==> config.mk <==
export PLATFORM = asap7
export DESIGN_NAME = fb_frame_scheduler
export DESIGN_NICKNAME = d
export VERILOG_FILES = /design/src/rtl/fb_frame_scheduler.sv
export SDC_FILE = /design/constraint.sdc
export NUM_CORES = 1
export LEC_CHECK = 0
export ABC_AREA = 0
export ABC_CLOCK_PERIOD_IN_PS = 830
export BUFFER_PORTS_ARGS = -buffer_cell BUFx3_ASAP7_75t_R
export CORE_UTILIZATION = 40
export CORNER = TC
export CTS_CLUSTER_DIAMETER = 8
export DETAILED_ROUTE_END_ITERATION = 6
export PLACE_DENSITY = 0.64
export SLEW_MARGIN = 20
export SYNTH_ARGS = -nofsm -noshare
export SYNTH_HDL_FRONTEND = slang
export SYNTH_SLANG_ARGS = --single-unit
==> constraint.sdc <==
# times in ps, capacitances in fF
create_clock -name clk -period 830 [get_ports clk]
set_clock_uncertainty 10 [all_clocks]
set_input_delay 41.5 -clock clk [delete_from_list [all_inputs] [get_ports clk]]
set_output_delay 41.5 -clock clk [all_outputs]
set_load 5 [all_outputs]
==> src/rtl/fb_frame_scheduler.sv <==
`default_nettype none
// ------------------------------------------------------------------
// fb_frame_scheduler : clear / draw / vblank-gated swap sequencer
// for a double-buffered frame buffer.                 Revision 1.0
// ------------------------------------------------------------------
module fb_frame_scheduler #(
  parameter int H_RES  = 640,
  parameter int V_RES  = 480,
  parameter int ADDR_W = 19,
  parameter int DATA_W = 9
) (
  input  logic              clk,
  input  logic              rst,
  input  logic              vblank,
  input  logic [DATA_W-1:0] bg_color,
  input  logic              rd_valid,
  input  logic [ADDR_W-1:0] rd_addr,
  input  logic [DATA_W-1:0] rd_data,
  input  logic              rd_done,
  output logic              rd_ready,
  output logic              frame_start,
  output logic              fb_we,
  output logic [ADDR_W-1:0] fb_addr,
  output logic [DATA_W-1:0] fb_data,
  output logic              front_sel,
  output logic              swap,
  output logic [7:0]        frame_cnt,
  output logic              oob_err
);

  localparam int                N_PIX      = H_RES * V_RES;
  localparam int                AW1        = ADDR_W + 1;
  // One extra bit so a full 2^ADDR_W frame size is still representable.
  localparam logic [ADDR_W:0]   FRAME_SIZE = AW1'(N_PIX);
  localparam logic [ADDR_W-1:0] LAST_ADDR  = ADDR_W'(N_PIX - 1);

  typedef enum logic [1:0] {
    ST_CLEAR   = 2'd0,
    ST_DRAW    = 2'd1,
    ST_WAIT_VB = 2'd2,
    ST_SWAP    = 2'd3
  } state_t;

  state_t              state_q,       state_d;
  logic [ADDR_W-1:0]   clr_cnt_q,     clr_cnt_d;
  logic [DATA_W-1:0]   bg_q,          bg_d;
  logic                fb_we_q,       fb_we_d;
  logic [ADDR_W-1:0]   fb_addr_q,     fb_addr_d;
  logic [DATA_W-1:0]   fb_data_q,     fb_data_d;
  logic                rd_ready_q,    rd_ready_d;
  logic                frame_start_q, frame_start_d;
  logic                swap_q,        swap_d;
  logic                front_sel_q,   front_sel_d;
  logic [7:0]          frame_cnt_q,   frame_cnt_d;
  logic                oob_err_q,     oob_err_d;

  logic                accept;
  logic                in_range;

  assign accept   = rd_valid & rd_ready_q;
  assign in_range = ({1'b0, rd_addr} < FRAME_SIZE);

  always_comb begin
    state_d       = state_q;
    clr_cnt_d     = clr_cnt_q;
    bg_d          = bg_q;
    fb_we_d       = 1'b0;
    fb_addr_d     = fb_addr_q;
    fb_data_d     = fb_data_q;
    rd_ready_d    = 1'b0;
    frame_start_d = 1'b0;
    swap_d        = 1'b0;
    front_sel_d   = front_sel_q;
    frame_cnt_d   = frame_cnt_q;
    oob_err_d     = oob_err_q;

    case (state_q)
      ST_CLEAR: begin
        fb_we_d   = 1'b1;
        fb_addr_d = clr_cnt_q;
        fb_data_d = bg_q;
        if (clr_cnt_q == LAST_ADDR) begin
          clr_cnt_d = '0;
          state_d   = ST_DRAW;
        end else begin
          clr_cnt_d = clr_cnt_q + ADDR_W'(1);
        end
      end
      ST_DRAW: begin
        // First DRAW cycle only raises the grant; frame_start marks that edge.
        rd_ready_d    = 1'b1;
        frame_start_d = ~rd_ready_q;
        if (accept) begin
          if (in_range) begin
            fb_we_d   = 1'b1;
            fb_addr_d = rd_addr;
            fb_data_d = rd_data;
          end else begin
            oob_err_d = 1'b1;
          end
        end
        if (rd_ready_q && rd_done) begin
          rd_ready_d = 1'b0;
          state_d    = ST_WAIT_VB;
        end
      end
      ST_WAIT_VB: begin
        if (vblank) begin
          state_d = ST_SWAP;
        end
      end
      ST_SWAP: begin
        swap_d      = 1'b1;
        front_sel_d = ~front_sel_q;
        frame_cnt_d = frame_cnt_q + 8'd1;
        bg_d        = bg_color;
        state_d     = ST_CLEAR;
      end
      default: state_d = ST_CLEAR;
    endcase
  end

  always_ff @(posedge clk) begin
    if (rst) begin
      state_q       <= ST_CLEAR;
      clr_cnt_q     <= '0;
      bg_q          <= bg_color;
      fb_we_q       <= 1'b0;
      fb_addr_q     <= '0;
      fb_data_q     <= '0;
      rd_ready_q    <= 1'b0;
      frame_start_q <= 1'b0;
      swap_q        <= 1'b0;
      front_sel_q   <= 1'b0;
      frame_cnt_q   <= 8'd0;
      oob_err_q     <= 1'b0;
    end else begin
      state_q       <= state_d;
      clr_cnt_q     <= clr_cnt_d;
      bg_q          <= bg_d;
      fb_we_q       <= fb_we_d;
      fb_addr_q     <= fb_addr_d;
      fb_data_q     <= fb_data_d;
      rd_ready_q    <= rd_ready_d;
      frame_start_q <= frame_start_d;
      swap_q        <= swap_d;
      front_sel_q   <= front_sel_d;
      frame_cnt_q   <= frame_cnt_d;
      oob_err_q     <= oob_err_d;
    end
  end

  assign rd_ready    = rd_ready_q;
  assign frame_start = frame_start_q;
  assign fb_we       = fb_we_q;
  assign fb_addr     = fb_addr_q;
  assign fb_data     = fb_data_q;
  assign front_sel   = front_sel_q;
  assign swap        = swap_q;
  assign frame_cnt   = frame_cnt_q;
  assign oob_err     = oob_err_q;

endmodule
`default_nettype wire

==> out/metrics.cfg, run 1 <==
[timing]
min_period_ps = 424
tns_ps = 0
worst_pin_slew_ps = 219
fmax_mhz = 2360
finalSetupViolCount = 0
slew_headroom_pct = 31.6
slew_violations = 0
hold_viol_final = 0
layout_setup_ws_ps = 406
finalCritPeriodShare_pct = 51.0
rsz0062_at_grt = no

[detailed_routing]
firstDrtPassIters = 5
vias = 4077
detail_route.wl_per_cell_um = 1.81
ant_nets = 0
drc = 0
first_iter_violations = 70
drt-total-wl_um = 1110
routed_via_density = 6.65

[synth]
syn_nets = 486
yosys_register_bits = 72
yosys-top-cells-area = DFFHQNx1 (38%), AOI221x1 (10%), AND3x1 (7.3%)
syn_area_per_cell_um2 = 0.125
synth.top_cell.area_share_pct = 37.9
syn_inst = 444
syn_area_um2 = 55.3
synth_cell_type_count = 28
synth_top_cell_by_area = DFFHQNx1
yosys_warnings = 1
yosysSeqAreaShare_pct = 37.9

[power]
power_density_mw_per_mm2 = 3350
power_uw = 223
max-vdd-ir-drop_uv = 1320
p_leak_uw = 0.0637

[placement]
dpl_worst_slack_ps = 416
hpwlAfterDp_um = 799
io_buffers = 83
place.gp.congestion = 0.543

[setup_path]
worst_setup_path_start_kind = flop
crit_buf_inv = 4
required_ps = 867
slowest_stage = DFFHQNx1
worst_path_most_repeated_cell = BUFx6f
crit_fanout = 32
crit_arrival_ps = 461
cp_top_family = buffers and inverters
path_class = reg -> reg
slowest_delay_ps = 93
crit_chain = BUFx6f -> INVx1 -> OA21x2 -> OR3x1 -> BUFx6f -> BUFx6f -> AOI221x1
endpoint_kind = flop

[clocking]
cts_tree = built
cts.sinks = 72
clock_latency_ps = 64
htreeDepth = 3
clk_pin_slew_worst_paths_ps = 25
postCtsSetupBuffers = 0
cts_root_buf = BUFx4
cts_buffer_depth = 2
numCtsBuffers = 9

[floorplan]
core_um2 = 136
die-area_um2 = 189
start_util_pct = 40.7
ios = 84
die_h_um = 13.8
num_rows = 43
die_width_um = 13.8

[global_route]
overflow = 0
track_usage_pct = 7.25
grt_pass1_wl_um = 1830
grt_max_degree = 37
grt_pass1_vias = 3884

[outcome]
outcome = finished clean

[finish]
drive_above_1_share_pct = 33.0
area_delta_synth_final_pct = 20.4
final_common_cell = BUFx3
final_cell_mix = BUFx3 (84), INVx1 (78), DFFHQNx1 (72)
n_antenna_cell = 0
fin_nets = 564

[job]
drv_cap = 0

[min_path]
worstHoldPathType = in -> reg

[path summary, 6_finish.rpt]
| path | startpoint | to | slack [ps] | depth (start not counted) |
|---|---|---|---|---|
| setup / recovery | state_q[0]$_SDFFE_PP0P_ | fb_addr[17]$_SDFFE_PP0P_ | 406 | 7 |
| hold / removal | rd_done | rd_ready$_SDFF_PP0_ | 12 | 4 |
| setup reg to reg | state_q[0]$_SDFFE_PP0P_ | fb_addr[17]$_SDFFE_PP0P_ | 406 | 7 |
| hold reg to reg | oob_err$_SDFFE_PP0P_ | oob_err$_SDFFE_PP0P_ | 45 | 1 |
[power by group]
group / internal, µW / leakage [µW] / total, µW / switching [µW]
clock network: 55.4 / 0.00345 / 94.9 / 39.5
registers: 105 / 0.0160 / 107 / 2.21
logic: 10.6 / 0.0443 / 21.1 / 10.5
total: 171 / 0.0637 / 223 / 52.2
[kinds of logic after synthesis]
logic type                share of synthesized area [%]
DFF                                                37.9
xor gates and xnor gates                           1.45
and+or+nand+nor                                    21.4
buffers and inverters                              12.1
AOI/OAI and AO/OA                                  27.0
[cell type report]
cell class | instances | area [µm²]
multi-input cells | 251 | 27.6
fillers | 717 | 69.4
inverters | 78 | 3.41
repair buffers | 110 | 9.61
flip-flops and latches | 72 | 21.0
clock buffers | 13 | 2.20
well taps | 86 | 2.51
clock inverters | 3 | 0.277
[routing by layer]
layer	vias to the layer above	wire, µm	part of all wire, %	global-route usage, %
M1	1668	-	-	-
M2	2151	461	41	16.4
M3	203	511	46	13.7
M4	53	94	8.5	2.59
M5	2	41	3.7	2.90
M6	0	3	0.27	0
M7	-	0	0	0
[cells in the mapped netlist, drive strengths merged]
cell and count:
OR2 5, AND3 46, AND2 6, AND4 5, NOR2 16, NAND3 2
XNOR2 3, NAND2 12, DFFHQN 72, AOI211 2, AOI22 2, XOR2 2
AND5 3, BUF 43, AOI21 4, NOR3 1, OA21 30, OAI21 13
AO21 38, OR3 19, OR4 7, OA31 1, INV 78, OR5 6
AOI221 28
[repair_timing]
item | CTS | global route
hold buffers | 14 | 7
resized for setup | 0 | 0
endpoints found under the hold margin | 11 | 7
[per-stage QoR]
stage | hold slack, ps | util (%) | instances | area, µm²
2_1_floorplan | 39.6 | - | 444 | 55.3
6_report | 12.2 | 49.0 | 613 | 66.6
5_1_grt | 10.7 | 49.0 | 613 | 66.6
3_5_place_dp | 44.3 | 46.0 | 576 | 62.6
3_3_place_gp | 46.0 | 45.5 | 571 | 61.9
4_1_cts | 0.130 | 48.6 | 606 | 66.1
[registers in the layout, summed over array words and instances (netlist names)]
name         flops
swap             1
state_q          2
rd_ready         1
frame_start      1
fb_we            1
bg_q             9
fb_data          9
frame_cnt        8
clr_cnt_q       19
front_sel        1
fb_addr         19
oob_err          1
[worst reg2reg max path: cells and delay by family (launching register included)]
kind | cells | stage delay (ps)
flops | 1 | 93
compound gates | 2 | 67
buf+inv | 4 | 186
simple gates | 1 | 52
Note: power is estimated with default switching activity, not from simulation.
==> run 2: changes to the inputs <==
ABC_AREA = 1   (was 0)
ABC_CLOCK_PERIOD_IN_PS = 360   (was 830)
PLACE_DENSITY = 0.67   (was 0.64)
clock period = 360 ps   (was 830 ps; I/O delays follow)
==> out/metrics.cfg, run 2 <==
[power]
p_clk_share_pct = 37.0
switching_power_uw = 114
power_frac_comb_pct = 12.5
power.internal_uw = 377
max-vdd-ir-drop_uv = 2590
power_density_mw_per_mm2 = 7100
p_seq_share_pct = 50.5
p_leak_uw = 0.0658
swShare_pct = 23.3

[finish]
drive_above_1_share_pct = 35.8
multi_input_area_um2 = 28.0
nFillCells = 674
regArea_um2 = 21.0
area_delta_synth_final_pct = 27.7
n_antenna_cell = 0
layout.cell_area.non_filler_um2 = 69.2
fin_nets = 625
final_cell_mix = BUFx3 (85), DFFHQNx1 (72), INVx1 (67)
final_common_cell = BUFx3
fin_util_pct = 52.5

[synth]
syn_nets = 484
synth_top_cell_by_area = DFFHQNx1
syn_area_um2 = 54.2
yosys_register_bits = 72
syn_area_per_cell_um2 = 0.123
syn_inst = 442
synth.top_cell.area_share_pct = 38.8
yosysSeqAreaShare_pct = 38.8
synthTopCellsByCount = DFFHQNx1 (72), INVx1 (68), NOR2x1 (63), AO21x1 (48), OAI21x1 (35)
async_reset_ff_share_pct = 0
yosys_warnings = 1
synth_cell_type_count = 28
yosys-top-cells-area = DFFHQNx1 (39%), NOR2x1 (10%), AO21x1 (7.8%)
ys.flop_type = DFFHQNx1
yosysMostFrequentCell = DFFHQNx1

[detailed_routing]
wirelength_m2_um = 449
routed_via_density = 6.00
wl_m3_um = 495
ant_nets = 0
wl_m4_um = 79
drc = 0
vias = 4027
detail_route.wl_per_cell_um = 1.61
first_iter_violations = 39
drt-total-wl_um = 1080
firstDrtPassIters = 4

[floorplan]
die_width_um = 13.6
core_um2 = 132
die_h_um = 13.6
die-area_um2 = 186
num_rows = 42
start_util_pct = 41.2
ios = 84

[timing]
min_period_ps = 309
hold_viol_final = 0
tns_ps = 0
slew_headroom_pct = 56.2
fmax_mhz = 3230
finalSetupViolCount = 0
slew_violations = 0
finalCritPeriodShare_pct = 85.9
rsz0062_at_grt = no
layout_setup_ws_ps = 50.8
worst_pin_slew_ps = 140

[clocking]
htreeDepth = 3
postCtsSetupBuffers = 0
cts_tree = built
cts_root_buf = BUFx4
cts_hold_buf = 62
cts_buffer_depth = 2
clk_pin_slew_worst_paths_ps = 23
cts.sinks = 72
cts_resized = 0
numCtsBuffers = 9
clock_latency_ps = 62

[setup_path]
crit_arrival_ps = 346
crit_fanout = 41
endpoint_kind = flop
path_class = reg -> reg
slowest_delay_ps = 74
slowest_stage = DFFHQNx1
worst_setup_path_start_kind = flop
required_ps = 397
crit_chain = INVx1 -> NOR2x2 -> BUFx10 -> NOR2x1 -> AO21x1 -> OAI21x1 -> AOI21x1

[min_path]
worstHoldPathType = in -> reg

[placement]
io_buffers = 83
dpl_worst_slack_ps = 62.8
place_area_um2 = 62.5
hpwlAfterDp_um = 817
place.gp.congestion = 0.550

[global_route]
grt_pass1_vias = 3846
overflow = 0
grt_max_degree = 58
grt_pass1_wl_um = 1750
track_usage_pct = 7.36

[outcome]
outcome = finished clean

[job]
drv_cap = 0

[run 2: cell count changes after synthesis, moves of 6 or more]
cell      change
AOI21x1      +30
OR3x1        -12
OA21x2       -19
BUFx2        -31
OR5x1         -6
NOR2x1       +47
NAND2x1       +6
NOR2x2        +6
INVx1        -10
OAI21x1      +22
AOI221x1     -28
AND3x1       -26
BUFx3         +8
AO21x1       +10
[run 2: critical path, delay by kind of cell, from the launching register on]
kind / cells / cell delay [ps]
buffers and inverters: 2 / 85
flip-flops: 1 / 74
AND/OR/NAND/NOR: 2 / 57
AO/OA/AOI/OAI: 3 / 51
[run 2: layout make-up]
cell class              instances  area share [%]
multi-input cells             277            40.5
flip-flops and latches         72            30.4
repair buffers                152            18.2
inverters                      71            4.57
well taps                      84            3.54
clock buffers                  15            2.85
[run 2: kinds of logic after synthesis]
family	after synthesis	synth area share, %
buf+inv	93	9.58
simple gates	142	25.1
flops	72	38.8
xor+xnor	5	1.48
compound gates	130	25.1
[run 2: power by group through the flow]
stage | logic [µW] | registers, µW | clock network (µW)
final | 61.5 | 248 | 181
after global routing | 64.2 | 248 | 191
after CTS | 61.1 | 248 | 185
after detailed placement | 48.2 | 258 | 0
after global placement | 47.9 | 258 | 0
after floorplan | 31.6 | 257 | 0
[run 2: final timing paths]
check / slack (ps) / depth (start not counted) / to / startpoint
setup reg to reg: 51 / 7 / fb_data[7]$_SDFFE_PP0P_ / state_q[1]$_SDFFE_PP0P_
hold / removal: 2 / 5 / fb_data[4]$_SDFFE_PP0P_ / rd_data[4]
hold reg to reg: 43 / 1 / fb_addr[16]$_SDFFE_PP0P_ / fb_addr[16]$_SDFFE_PP0P_
setup / recovery: 51 / 7 / fb_data[7]$_SDFFE_PP0P_ / state_q[1]$_SDFFE_PP0P_
[run 2: stage by stage]
| stage | hold WS (ps) | total power [µW] | instances |
|---|---|---|---|
| 6_report | 1.81 | 491 | 671 |
| 5_1_grt | 0.295 | 504 | 671 |
| 4_1_cts | 0.472 | 494 | 669 |
| 3_5_place_dp | 32.0 | 306 | 592 |
| 3_3_place_gp | 32.0 | 306 | 592 |
| 2_1_floorplan | 16.2 | 288 | 442 |
[run 2: layer usage]
metal	share of wire (%)	vias to the layer above	GRT usage [%]
M1	-	1699	-
M2	42	2073	17.1
M3	46	188	13.6
M4	7.3	67	2.30
M5	5.3	0	3.04
M6	0	0	0
M7	0	-	0
==> run 3: changes to the inputs <==
CORE_UTILIZATION = 45   (was 40)
MAX_ROUTING_LAYER = M5   (was unset)
PLACE_DENSITY = 0.73   (was 0.67)
SETUP_SLACK_MARGIN = 10.0   (was unset)
==> out/metrics.cfg, run 3 (synthesis results as in run 2) <==
[detailed_routing]
drc = 0
firstDrtPassIters = 4
routed_via_density = 6.02
ant_nets = 0
detail_route.wl_per_cell_um = 1.58
drt-total-wl_um = 1070
first_iter_violations = 96
vias = 4072

[clocking]
htreeDepth = 3
cts_buffer_depth = 2
cts_resized = 0
numCtsBuffers = 9
cts.sinks = 72
clock_latency_ps = 64
postCtsSetupBuffers = 0
cts_root_buf = BUFx4
cts_tree = built
clk_pin_slew_worst_paths_ps = 25

[finish]
nFillCells = 592
area_delta_synth_final_pct = 28.3
final_common_cell = BUFx3
instances_no_fill = 676
drive_above_1_share_pct = 36.7
fin_nets = 633
n_antenna_cell = 0
final_cell_mix = BUFx3 (85), BUFx2 (73), DFFHQNx1 (72)

[job]
drv_cap = 0

[power]
max-vdd-ir-drop_uv = 4030
p_leak_uw = 0.0659
power_density_mw_per_mm2 = 7090
power_uw = 493

[timing]
rsz0062_at_grt = no
hold_ws_ps = 2.22
worst_pin_slew_ps = 140
finalSetupViolCount = 0
tns_ps = 0
fmax_mhz = 3370
finalCritPeriodShare_pct = 82.4
slew_headroom_pct = 56.3
min_period_ps = 297
slew_violations = 0
hold_viol_final = 0

[floorplan]
die-area_um2 = 168
ios = 84
die_width_um = 13.0
core_um2 = 118
die_h_um = 13.0
num_rows = 40
start_util_pct = 46.0

[min_path]
worstHoldPathType = in -> reg

[setup_path]
crit_fanout = 59
crit_chain = INVx1 -> NOR2x2 -> BUFx6f -> NOR2x1 -> AO21x1 -> OAI21x1 -> AOI21x1
slowest_delay_ps = 75
slowest_stage = DFFHQNx1
worst_setup_path_start_kind = flop
endpoint_kind = flop
crit_arrival_ps = 336
path_class = reg -> reg
required_ps = 399
ff2ff_setup_slack_ps = 63

[global_route]
grt_max_degree = 60
overflow = 0
grt_pass1_vias = 3902
grt_pass1_wl_um = 1740
track_usage_pct = 10.2

[placement]
io_buffers = 83
dp_cells = 587
hpwlAfterDp_um = 777
place.gp.congestion = 0.574

[outcome]
outcome = finished clean

## run 3: cell types whose count changed in the layout (fill, tap and decap cells not counted), sizes merged
cell / delta
BUF: +4
INV: +5
## run 3: report_power, final
group          internal [µW]  switching [µW]  total (µW)
Combinational           34.8            28.0        62.8
Clock                   90.9            91.8         183
Sequential               242            5.73         248
Total                    368             126         493
## run 3: metal layers
metal  wire [µm]  vias to the layer above  global-route usage, %  share of wire [%]
M7             0                        -                      -                  0
M6             0                        0                      -                  0
M5            62                        0                   3.16                5.8
M4            80                       76                   2.61                7.5
M3           487                      184                   14.7                 46
M2           436                     2096                   18.1                 41
M1             -                     1716                      -                  -
## run 3: worst max-delay path: cells and delay by family, from the launching register on
kind | cells | cell delay (ps)
flip-flops | 1 | 75
buffers and inverters | 2 | 76
AND/OR/NAND/NOR | 2 | 41
AO/OA/AOI/OAI | 3 | 51
## run 3: per-stage QoR
step	instance area (µm²)	utilization (%)	setup slack [ps]
3_3_place_gp	62.2	52.8	74.8
2_1_floorplan	54.2	-	104
4_1_cts	69.2	58.7	69.5
5_1_grt	69.5	59.0	52.6
3_5_place_dp	62.2	52.8	67.8
6_report	69.5	59.0	63.2
## run 3: what timing repair did
item	CTS	global route
endpoints found under the hold margin	47	5
setup endpoints to repair	0	0
hold buffers	68	5
## run 3: path summary, 6_finish.rpt
| check | startpoint | to | cells past startpoint |
|---|---|---|---|
| setup / recovery | state_q[1]$_SDFFE_PP0P_ | fb_addr[1]$_SDFFE_PP0P_ | 7 |
| hold / removal | rd_data[8] | fb_data[8]$_SDFFE_PP0P_ | 5 |
| setup reg to reg | state_q[1]$_SDFFE_PP0P_ | fb_addr[1]$_SDFFE_PP0P_ | 7 |
| hold reg to reg | fb_addr[16]$_SDFFE_PP0P_ | fb_addr[16]$_SDFFE_PP0P_ | 1 |
## run 3: area by class of cell
| class | count | area [µm²] | area share [%] |
|---|---|---|---|
| Clock buffer | 11 | 1.56 | 2.24 |
| Clock inverter | 5 | 0.423 | 0.608 |
| Inverter | 71 | 3.16 | 4.55 |
| Multi-Input combinational cell | 277 | 28.0 | 40.3 |
| Sequential cell | 72 | 21.0 | 30.2 |
| Tap cell | 80 | 2.33 | 3.36 |
| Timing Repair Buffer | 160 | 13.0 | 18.8 |
